--- config.mk ---
export PLATFORM = ihp-sg13g2
export DESIGN_NAME = fetch_controller
export DESIGN_NICKNAME = d
export VERILOG_FILES = /design/src/rtl/fetch_controller.sv
export SDC_FILE = /design/constraint.sdc
export NUM_CORES = 1
export LEC_CHECK = 0
export ABC_AREA = 0
export BUFFER_PORTS_ARGS = -buffer_cell sg13g2_buf_1
export CAP_MARGIN = 15
export CORE_MARGIN = 30
export CORE_UTILIZATION = 46
export DETAILED_ROUTE_END_ITERATION = 12
export PLACE_DENSITY_LB_ADDON = 0.12
export SLEW_MARGIN = 40
export SYNTH_ARGS = -nofsm -noshare
export SYNTH_HDL_FRONTEND = slang
export SYNTH_SLANG_ARGS = --single-unit
--- constraint.sdc ---
create_clock -name clk -period 1.4 [get_ports clk]
set_input_delay 0.28 -clock clk [delete_from_list [all_inputs] [get_ports clk]]
set_output_delay 0.28 -clock clk [all_outputs]
set_load 0.05 [all_outputs]
--- src/rtl/fetch_controller.sv ---
// fetch_controller
//
// Instruction-fetch sequencer for the IF stage. Owns the program counter,
// drives the instruction memory address, and registers the fetched word and
// its PC into the IF/ID boundary. Handles hazard stalls and branch/jump
// redirects, and time-shares the instruction memory with a program loader
// that writes words while fetch is suspended.
//
// Ports
//   clk, reset          sole clock (rising edge), synchronous active-high reset
//   stall               hold pc and IF outputs
//   redirect_valid      taken branch/jump; redirect_target is the new pc
//   redirect_target     new pc, bits [1:0] are forced to zero
//   load_req/addr/data  loader word to write, held until load_ack
//   load_ack            loader word accepted this cycle (combinational)
//   load_err            sticky out-of-range loader address flag
//   load_count          words written in the current/last load session
//   loading             high while in the LOAD state (this is the FSM state)
//   imem_address/we/wdata  instruction memory address and write port
//   imem_instruction    memory read data, combinational from imem_address
//   if_instruction/if_pc/if_valid  registered IF/ID boundary
//
// Loader handshake: the loader raises load_req with load_addr/load_data and
// holds all three stable until it sees load_ack high in a cycle; the word is
// taken at the rising edge that ends that cycle. The loader may then present
// the next word immediately (one word per cycle) or drop load_req to end the
// session. A load_req seen while fetching only opens the session; the first
// ack comes in the following cycle.

module fetch_controller #(
  parameter logic [31:0] RESET_PC    = 32'h0000_0000,
  parameter int          DEPTH_WORDS = 1024
) (
  input  logic        clk,
  input  logic        reset,
  input  logic        stall,
  input  logic        redirect_valid,
  input  logic [31:0] redirect_target,
  input  logic        load_req,
  input  logic [31:0] load_addr,
  input  logic [31:0] load_data,
  output logic        load_ack,
  output logic        load_err,
  output logic [15:0] load_count,
  output logic        loading,
  output logic [31:0] imem_address,
  output logic        imem_we,
  output logic [31:0] imem_wdata,
  input  logic [31:0] imem_instruction,
  output logic [31:0] if_instruction,
  output logic [31:0] if_pc,
  output logic        if_valid
);

  typedef enum logic {
    RUN  = 1'b0,
    LOAD = 1'b1
  } state_t;

  state_t      state_q, state_d;
  logic [31:0] pc_q, pc_d;
  logic [31:0] ifi_q, ifi_d;
  logic [31:0] ifpc_q, ifpc_d;
  logic        ifv_q, ifv_d;
  logic        err_q, err_d;
  logic [15:0] count_q, count_d;

  logic [31:0] word_idx;
  logic        in_range;

  assign word_idx = {2'b00, load_addr[31:2]};
  assign in_range = (word_idx < 32'(DEPTH_WORDS));

  always_comb begin
    state_d      = state_q;
    pc_d         = pc_q;
    ifi_d        = ifi_q;
    ifpc_d       = ifpc_q;
    ifv_d        = ifv_q;
    err_d        = err_q;
    count_d      = count_q;
    load_ack     = 1'b0;
    imem_we      = 1'b0;
    imem_address = pc_q;
    imem_wdata   = 32'h0;

    case (state_q)
      RUN: begin
        if (load_req) begin
          // Opening a session: no write yet, and any redirect is dropped.
          state_d = LOAD;
          ifv_d   = 1'b0;
          count_d = 16'h0000;
        end else if (redirect_valid) begin
          // Redirect wins over stall; the word currently fetched is squashed.
          pc_d  = {redirect_target[31:2], 2'b00};
          ifv_d = 1'b0;
        end else if (!stall) begin
          ifi_d  = imem_instruction;
          ifpc_d = pc_q;
          ifv_d  = 1'b1;
          pc_d   = pc_q + 32'd4;
        end
      end

      LOAD: begin
        imem_address = load_addr;
        imem_wdata   = load_data;
        if (load_req) begin
          // A reset in this cycle aborts the session, so nothing is
          // acknowledged or written.
          load_ack = !reset;
          if (in_range) begin
            imem_we = !reset;
            if (count_q != 16'hFFFF) count_d = count_q + 16'd1;
          end else begin
            err_d = 1'b1;
          end
        end else begin
          state_d = RUN;
          pc_d    = RESET_PC;
        end
      end

      default: state_d = RUN;
    endcase
  end

  always_ff @(posedge clk) begin
    if (reset) begin
      state_q <= RUN;
      pc_q    <= RESET_PC;
      ifi_q   <= 32'h0;
      ifpc_q  <= 32'h0;
      ifv_q   <= 1'b0;
      err_q   <= 1'b0;
      count_q <= 16'h0000;
    end else begin
      state_q <= state_d;
      pc_q    <= pc_d;
      ifi_q   <= ifi_d;
      ifpc_q  <= ifpc_d;
      ifv_q   <= ifv_d;
      err_q   <= err_d;
      count_q <= count_d;
    end
  end

  assign loading        = (state_q == LOAD);
  assign load_err       = err_q;
  assign load_count     = count_q;
  assign if_instruction = ifi_q;
  assign if_pc          = ifpc_q;
  assign if_valid       = ifv_q;

endmodule

==> results.yml, run 1 <==
sta:
  finalHoldViolations: 0
  holdWs_ns: 0.140
  setup_tns_ns: -0.0568
  finalSetupViolations: 1
  rsz0062_at_grt: "true"
  post-route-period-util_pct: 104
  max_freq_ghz: 0.686
  slew_headroom_pct: 88.4
  fanout_violations: 1
  fin_crit_ns: 1.46
  setup_ws_ns: -0.0568
  slew_violations: 0
  worst_pin_slew_ns: 0.290
  clock_skew_ns: 0.00307
detailed_routing:
  antenna_left: 0
  drt-pass1-iter-count: 4
  drt_wl_total_um: 34900
  route.detailed.drc: 0
  wire_per_inst_um: 27.6
  viasPerCell: 5.31
  vias: 6735
  drt_iter0_drc: 361
pwr:
  p_leak_nw: 574
  ir_drop_mv: 10.6
  power_density_mw_per_mm2: 482
  p_sw_mw: 1.56
  clkPwrFrac_pct: 33.6
  swShare_pct: 19.1
  seqPwrFrac_pct: 54.0
  power.total_mw: 8.18
  p_int_mw: 6.62
  comb_power_share_pct: 12.4
place:
  place_congestion: 0.583
  dp_hpwl_um: 28800
  numPortBuffers: 277
  place_ws_ns: -0.304
  placed_area_mm2: 0.0156
final_layout:
  design_area_mm2: 0.0170
  mostFrequentLayoutCell: "buf_1"
  area_growth_pct: 47.4
  nets: 1389
  layout-drive-gt1-share_pct: 12.9
  final_cell_mix: "buf_1, nand2_1, tiehi, dfrbpq_1, a21oi_1"
  fillers: 1261
  antenna_cells: 0
setup_path:
  r2r-end: "pc_q[26]"
  slowest_stage: "nor4_2"
  critical-path-top-delay-family: "simple AND/OR/NAND/NOR gates"
  path_cells: "buf_2, nor4_2, nand3_1, buf_4, nor2_2, buf_8, and2_2, buf_8"
  crit_top_cell: "buf_8"
  startpoint_type: "primary input"
  worst-r2r-cell-count: 6
  cp_num_buf_inv: 4
  r2r_start: "pc_q[5]"
  endpoint: "imem_we"
  reg2reg_slack_ns: 0.06
  critPathCaptureType: "output port"
  startpoint: "load_addr[18]"
  max_stage_delay_ns: 0.18
  crit_type: "primary input to output port"
  cp.arrival_ns: 1.18
  cp.required_ns: 1.12
  cp.depth: 8
  critPathMaxFanout: 2
run_status:
  status: "finished, violations left"
  violations: "max-fanout violations, negative setup slack"
grt:
  antenna_found_initial: 0
  grt_max_degree: 17
  track_usage_pct: 9.38
  grt_pass1_wl_um: 50100
  grt-ovfl-total: 0
  grt_pass1_vias: 6753
floorplanning:
  die-area_mm2: 0.0477
  start_util_pct: 47.1
  fp.dieW_um: 218
  n_tap_cell: 0
  rows: 41
  dieHeight_um: 218
  coreArea_mm2: 0.0245
  pin_count: 282
logic_synthesis:
  synth_mux_area_share_pct: 5.05
  syn_area_per_cell_um2: 15.3
  synth-xor-area-share_pct: 1.13
  yosysWarnings: 1
  yosysSeqAreaShare_pct: 47.2
  yosys.area_share.simple_pct: 25.9
  synth_comb_area_leader: "simple AND/OR/NAND/NOR gates"
  synth-seq-cells: 111
  syn_inst: 755
  synth_compound_area_share_pct: 14.4
  yosysUniqueCellTypes: 36
  synth_area_mm2: 0.0115
cts:
  cts_tree: "done"
  cts_buffers: 17
  clock_tree.root_cell: "buf_8"
  clk_pin_slew_ns: 0.03
  clk_latency_ns: 0.30
  htree_levels: 4
  holdBufCountCts: 0
  cts_sinks: 111
  clk_path_buf_depth: 2
worst_hold_path:
  worst_hold_startpoint: "redirect_target[17]"
  holdCritPathClass: "primary input to flip-flop"
run:
  cap_violations: 0
cells in the mapped netlist:
cell type	instances	area share, %
nor2b_1	4	0.31
or2_1	8	0.63
mux2_2	1	0.17
nor4_1	9	0.85
inv_1	12	0.57
nand2b_1	5	0.39
nand3b_1	6	0.66
tiehi	1	0.063
or3_1	3	0.33
mux2_1	31	4.9
and3_1	6	0.66
a221oi_1	3	0.38
or4_1	4	0.50
dfrbpq_1	111	47
o21ai_1	42	3.3
a21o_1	11	1.2
nor4_2	2	0.38
xnor2_1	5	0.63
nand2_1	163	10
buf_2	2	0.16
tielo	1	0.063
nand3_1	27	2.1
buf_1	62	3.9
buf_4	3	0.38
a22oi_1	26	2.4
a21oi_1	90	7.1
nor3_1	11	0.87
nor2_1	29	1.8
buf_8	4	0.82
and4_1	8	1.0
and2_1	45	3.5
buf_16	1	0.39
nor3_2	1	0.14
xor2_1	4	0.50
nand4_1	13	1.2
or4_2	1	0.14
worst min-delay path: cells and delay by family:
kind	cells	cell delay (ns)
AND/OR/NAND/NOR	2	0.07
buffers and inverters	1	0.06
per-stage QoR:
stage / std cells / utilization [%]
6_report: 1268 / 69.4
5_1_grt: 1268 / 69.4
4_1_cts: 1261 / 68.2
3_5_place_dp: 1224 / 63.6
3_3_place_gp: 1223 / 63.6
2_1_floorplan: 866 / -
worst min path at each step:
stage | endpoint | depth (start not counted)
finish | pc_q[17] | 3
global route | if_instruction[20] | 3
CTS | pc_q[17] | 3
detailed placement | if_valid | 2
global placement | if_pc[7] | 2
floorplan | if_pc[27] | 2
power groups by stage:
stage | Combinational, mW | Sequential [mW] | Clock (mW)
global placement | 0.931 | 4.46 | 0
detailed placement | 0.940 | 4.46 | 0
floorplan | 0.498 | 4.52 | 0
CTS | 0.974 | 4.42 | 2.80
global route | 1.08 | 4.42 | 2.91
finish | 1.01 | 4.42 | 2.75
final cells by class:
class	instances	area (um2)	area share, %
Multi-Input combinational cell	558	5480	32.2
Clock buffer	30	844	4.97
Sequential cell	111	5440	32.0
Timing Repair Buffer	443	4340	25.5
Clock inverter	1	5.44	0.0320
Inverter	12	65.3	0.384
Tie cell	113	820	4.83
cells by family (layout without fill, tap and decap cells):
| family | count (synthesis) | count (layout) |
|---|---|---|
| mux | 32 | 32 |
| compound gates | 172 | 172 |
| xor+xnor | 9 | 9 |
| buf+inv | 84 | 486 |
| other cells | 2 | 113 |
| simple gates | 345 | 345 |
| flops | 111 | 111 |
metal layers:
metal | up-vias | wire (um) | global-route usage, %
Metal5 | - | 0 | 0
Metal4 | 0 | 562 | 0
Metal2 | 3033 | 20200 | 24.9
Metal3 | 124 | 14200 | 13.8
Metal1 | 3578 | - | -
sequential cells by signal (all words and copies together), names as in the netlist:
name,flops
if_instruction,32
load_err,1
if_valid,1
pc_q,30
if_pc,30
load_count,16
loading,1
what timing repair did:
action / 4_1_cts / 5_1_grt
setup buffers: 8 / 9
endpoints found under the setup margin: 55 / 68
pin swaps: 6 / 13
resized for setup: 41 / 45
Note: power is estimated with default switching activity, not from simulation.
==> run 2: changes to the inputs <==
CTS_BUF_LIST = sg13g2_buf_16   (was default)
HOLD_SLACK_MARGIN = 0.15   (was default)
==> results.yml, run 2 (synthesis results as in run 1) <==
final_layout:
  design_area_mm2: 0.0169
  seq_area_mm2: 0.00544
  largest_reg_flops: 32
  fillers: 1259
  nets: 1389
  layout-drive-gt1-share_pct: 12.3
  antenna_cells: 0
  multiInputGateArea_mm2: 0.00548
  area_growth_pct: 46.4
  mostFrequentLayoutCell: "buf_1"
  final_cell_mix: "buf_1, nand2_1, tiehi, dfrbpq_1, a21oi_1"
run_status:
  violations: "max-fanout violations, negative setup slack"
  status: "finished, violations left"
grt:
  grt_max_degree: 17
  grt-ovfl-total: 0
  track_usage_pct: 9.35
  grt_pass1_vias: 6778
  grt_pass1_wl_um: 50000
  antenna_found_initial: 0
pwr:
  p_leak_nw: 580
  ir_drop_mv: 10.4
  power_density_mw_per_mm2: 482
sta:
  fin_crit_ns: 1.45
  finalHoldViolations: 0
  worst_pin_slew_ns: 0.281
  post-route-period-util_pct: 103
  slew_violations: 0
  finalSetupViolations: 1
  rsz0062_at_grt: "true"
  clock_skew_ns: 0.00351
  setup_ws_ns: -0.0454
  holdWs_ns: 0.224
  slew_headroom_pct: 88.8
  fanout_violations: 1
  max_freq_ghz: 0.692
place:
  placed_area_mm2: 0.0156
  place_congestion: 0.583
  numPortBuffers: 277
  dp_hpwl_um: 28800
setup_path:
  max_stage_delay_ns: 0.18
  slowest_stage: "nor4_2"
  startpoint_type: "primary input"
  crit_top_cell: "buf_8"
  crit_type: "primary input to output port"
  critPathCaptureType: "output port"
  cp.required_ns: 1.12
  cp.arrival_ns: 1.17
  path_cells: "buf_2, nor4_2, nand3_1, buf_4, nor2_2, buf_8, and2_2, buf_8"
  critPathMaxFanout: 2
floorplanning:
  pin_count: 282
  dieHeight_um: 218
  rows: 41
  n_tap_cell: 0
  die-area_mm2: 0.0477
  start_util_pct: 47.1
  fp.dieW_um: 218
  coreArea_mm2: 0.0245
cts:
  clock_tree.root_cell: "buf_16"
  clk_path_buf_depth: 2
  cts_sinks: 111
  clk_latency_ns: 0.22
  htree_levels: 4
  cts_tree: "done"
  cts_buffers: 17
  clk_pin_slew_ns: 0.03
  holdBufCountCts: 0
worst_hold_path:
  holdCritPathClass: "primary input to flip-flop"
detailed_routing:
  drt_wl_total_um: 34600
  route.detailed.drc: 0
  wire_per_inst_um: 27.3
  viasPerCell: 5.35
  drt-pass1-iter-count: 4
  drt_iter0_drc: 419
  vias: 6784
  antenna_left: 0
run:
  cap_violations: 0
==> run 2: report_power, final <==
part           internal, mW  switching (mW)
Combinational         0.382           0.597
Clock                  1.78           0.936
Sequential             4.40          0.0288
Total                  6.56            1.56
==> run 2: area by class of cell <==
type / count / area share [%]
clock buffers: 17 / 4.57
clock inverters: 14 / 0.452
inverters: 12 / 0.387
multi-input cells: 558 / 32.5
flip-flops and latches: 111 / 32.3
tie cells: 113 / 4.86
repair buffers: 443 / 25.0
==> run 2: what timing repair did <==
| action | 4_1_cts | 5_1_grt |
|---|---|---|
| setup buffers | 6 | 12 |
| pin swaps | 5 | 17 |
| gates cloned | 0 | 0 |
| setup endpoints to repair | 50 | 63 |
| resized for setup | 28 | 39 |
==> run 2: path summary, 6_finish.rpt <==
kind / start / end / slack, ns / depth (start not counted)
min reg2reg: if_instruction[8] / if_instruction[8] / 0.29 / 2
max reg2reg: pc_q[5] / pc_q[13] / 0.06 / 8
min: redirect_target[17] / pc_q[17] / 0.22 / 3
max: load_addr[18] / imem_we / -0.05 / 8
==> run 2: metrics by stage <==
stage | TNS [ns] | util, % | worst slack [ns] | std cells | total power [mW]
floorplan | -0.110 | - | -0.0562 | 866 | 5.02
global placement | -4.93 | 63.6 | -0.283 | 1223 | 5.39
global route | -0.328 | 68.9 | -0.120 | 1268 | 8.36
detailed placement | -4.60 | 63.6 | -0.304 | 1224 | 5.40
CTS | -0.187 | 67.9 | -0.0616 | 1260 | 8.16
finish | -0.0454 | 68.9 | -0.0454 | 1268 | 8.12
==> run 2: routing by layer <==
layer	routed length (um)	vias up	share of wire [%]	track usage [%]
Metal1	-	3575	-	-
Metal2	19700	3070	57	24.7
Metal3	14200	139	41	13.8
Metal4	751	0	2.2	0
Metal5	0	-	0	0
==> run 2: critical path: cells and delay by family <==
kind	cells	cell delay [ns]
and+or+nand+nor	4	0.52
buffers and inverters	4	0.36
==> run 3: changes to the inputs <==
CORE_MARGIN = 24   (was 30)
CORE_UTILIZATION = 51   (was 46)
clock period = 1.65 ns   (was 1.4 ns; I/O delays follow)
==> results.yml, run 3 (synthesis results as in run 1) <==
floorplanning:
  rows: 39
  start_util_pct: 52.0
  coreArea_mm2: 0.0221
  n_tap_cell: 0
  die-area_mm2: 0.0393
  fp.dieW_um: 198
  pin_count: 282
  dieHeight_um: 198
run:
  cap_violations: 0
pwr:
  power_density_mw_per_mm2: 426
  ir_drop_mv: 13.5
  p_leak_nw: 478
setup_path:
  cp.arrival_ns: 1.24
  startpoint_type: "flip-flop"
  startpoint: "loading"
  endpoint: "imem_address[15]"
  r2r-end: "pc_q[26]"
  max_stage_delay_ns: 0.22
  r2r_start: "pc_q[2]"
  crit_type: "flip-flop to output port"
  critPathMaxFanout: 8
  critPathCaptureType: "output port"
  critical-path-top-delay-family: "buffers and inverters"
  path_cells: "buf_1, buf_1, mux2_1, buf_1"
  reg2reg_slack_ns: 0.11
  worst-r2r-cell-count: 6
  cp_num_buf_inv: 3
  slowest_stage: "dfrbpq_1"
  crit_top_cell: "buf_1"
  cp.required_ns: 1.32
  cp.depth: 4
cts:
  holdBufCountCts: 0
  clock_tree.root_cell: "buf_16"
  cts_sinks: 111
  clk_pin_slew_ns: 0.03
  cts_tree: "done"
  clk_latency_ns: 0.22
  cts_buffers: 17
  htree_levels: 4
  clk_path_buf_depth: 2
sta:
  worst_pin_slew_ns: 0.283
  slew_violations: 0
  clock_skew_ns: 0.0130
  rsz0062_at_grt: "false"
  finalSetupViolations: 0
  fanout_violations: 1
  max_freq_ghz: 0.636
  post-route-period-util_pct: 95.3
  finalHoldViolations: 0
  fin_crit_ns: 1.57
  holdWs_ns: 0.274
  slew_headroom_pct: 88.7
final_layout:
  fin_util_pct: 71.2
  multiInputGateArea_mm2: 0.00541
  area_growth_pct: 36.8
  seq_area_mm2: 0.00544
  nets: 1338
  largest_reg_flops: 32
  antenna_cells: 0
  layout-drive-gt1-share_pct: 6.31
  final_cell_mix: "buf_1, nand2_1, dfrbpq_1, tiehi, a21oi_1"
  fillers: 1131
  mostFrequentLayoutCell: "buf_1"
grt:
  track_usage_pct: 10.5
  grt-ovfl-total: 0
  grt_pass1_wl_um: 46800
  grt_max_degree: 17
  grt_pass1_vias: 6691
  antenna_found_initial: 0
worst_hold_path:
  holdCritPathClass: "primary input to flip-flop"
detailed_routing:
  antenna_left: 0
  vias: 6517
  drt_iter0_drc: 369
  viasPerCell: 5.41
  wire_per_inst_um: 26.4
  route.detailed.drc: 0
  drt-pass1-iter-count: 4
  drt_wl_total_um: 31800
run_status:
  status: "finished, violations left"
  violations: "max-fanout violations"
place:
  numPortBuffers: 277
  dp_hpwl_um: 26500
  place_congestion: 0.581
-- run 3: cell types whose count changed in the layout (fill, tap and decap cells not counted), moves of 3 or more --
cell	before	now
mux2_2	19	1
buf_2	40	23
buf_4	7	3
and2_2	3	0
mux2_1	13	31
inv_1	26	13
buf_8	49	22
and2_1	42	45
-- run 3: timing repair --
item / in CTS / in global routing
setup buffers: 0 / 2
endpoints found under the setup margin: 1 / 11
gates resized for setup: 3 / 14
pin swaps: 0 / 4
-- run 3: cell type report --
cell class | instances | area share (%)
inverters | 12 | 0.414
clock buffers | 17 | 4.89
clock inverters | 1 | 0.0345
multi-input cells | 558 | 34.3
flip-flops and latches | 111 | 34.5
repair buffers | 392 | 20.7
tie cells | 113 | 5.20
-- run 3: per-stage QoR --
step                instance area, um2  std cells  setup TNS [ns]  setup WS [ns]  total power, mW
floorplan                        12300        866               0         0.0125             4.25
global placement                 14900       1184           -2.26         -0.195             4.50
detailed placement               14900       1184           -2.66         -0.223             4.51
CTS                              15700       1202               0         0.0209             6.75
global route                     15800       1204               0       0.000389             6.92
finish                           15800       1204               0         0.0779             6.72
-- run 3: report_power, final --
part	internal [mW]	switching (mW)
combinational	0.248	0.484
clock	1.49	0.741
sequential	3.73	0.0313
total	5.47	1.26
-- run 3: tightest hold or removal path, stage by stage --
cell and delay (ns):
buf_1 0.05, nand2_1 0.03, a21oi_1 0.05
-- run 3: how the worst min path moves through the flow --
| stage | from | to | cells past startpoint |
|---|---|---|---|
| 6_report | imem_instruction[30] | if_instruction[30] | 3 |
| 5_1_grt | imem_instruction[2] | if_instruction[2] | 3 |
| 4_1_cts | imem_instruction[18] | if_instruction[18] | 3 |
| 3_5_place_dp | if_pc[27] | if_pc[27] | 2 |
| 3_3_place_gp | if_instruction[1] | if_instruction[1] | 2 |
| 2_1_floorplan | pc_q[27] | if_pc[27] | 2 |
-- run 3: per-layer routing --
layer | share of wire, % | GRT usage [%] | vias to the layer above | wire length, um
Metal4 | 2.8 | 0.181 | 2 | 896
Metal2 | 56 | 27.3 | 2922 | 17700
Metal3 | 41 | 15.8 | 129 | 13100
Metal1 | - | - | 3464 | -
Metal5 | 0.12 | 0 | - | 39
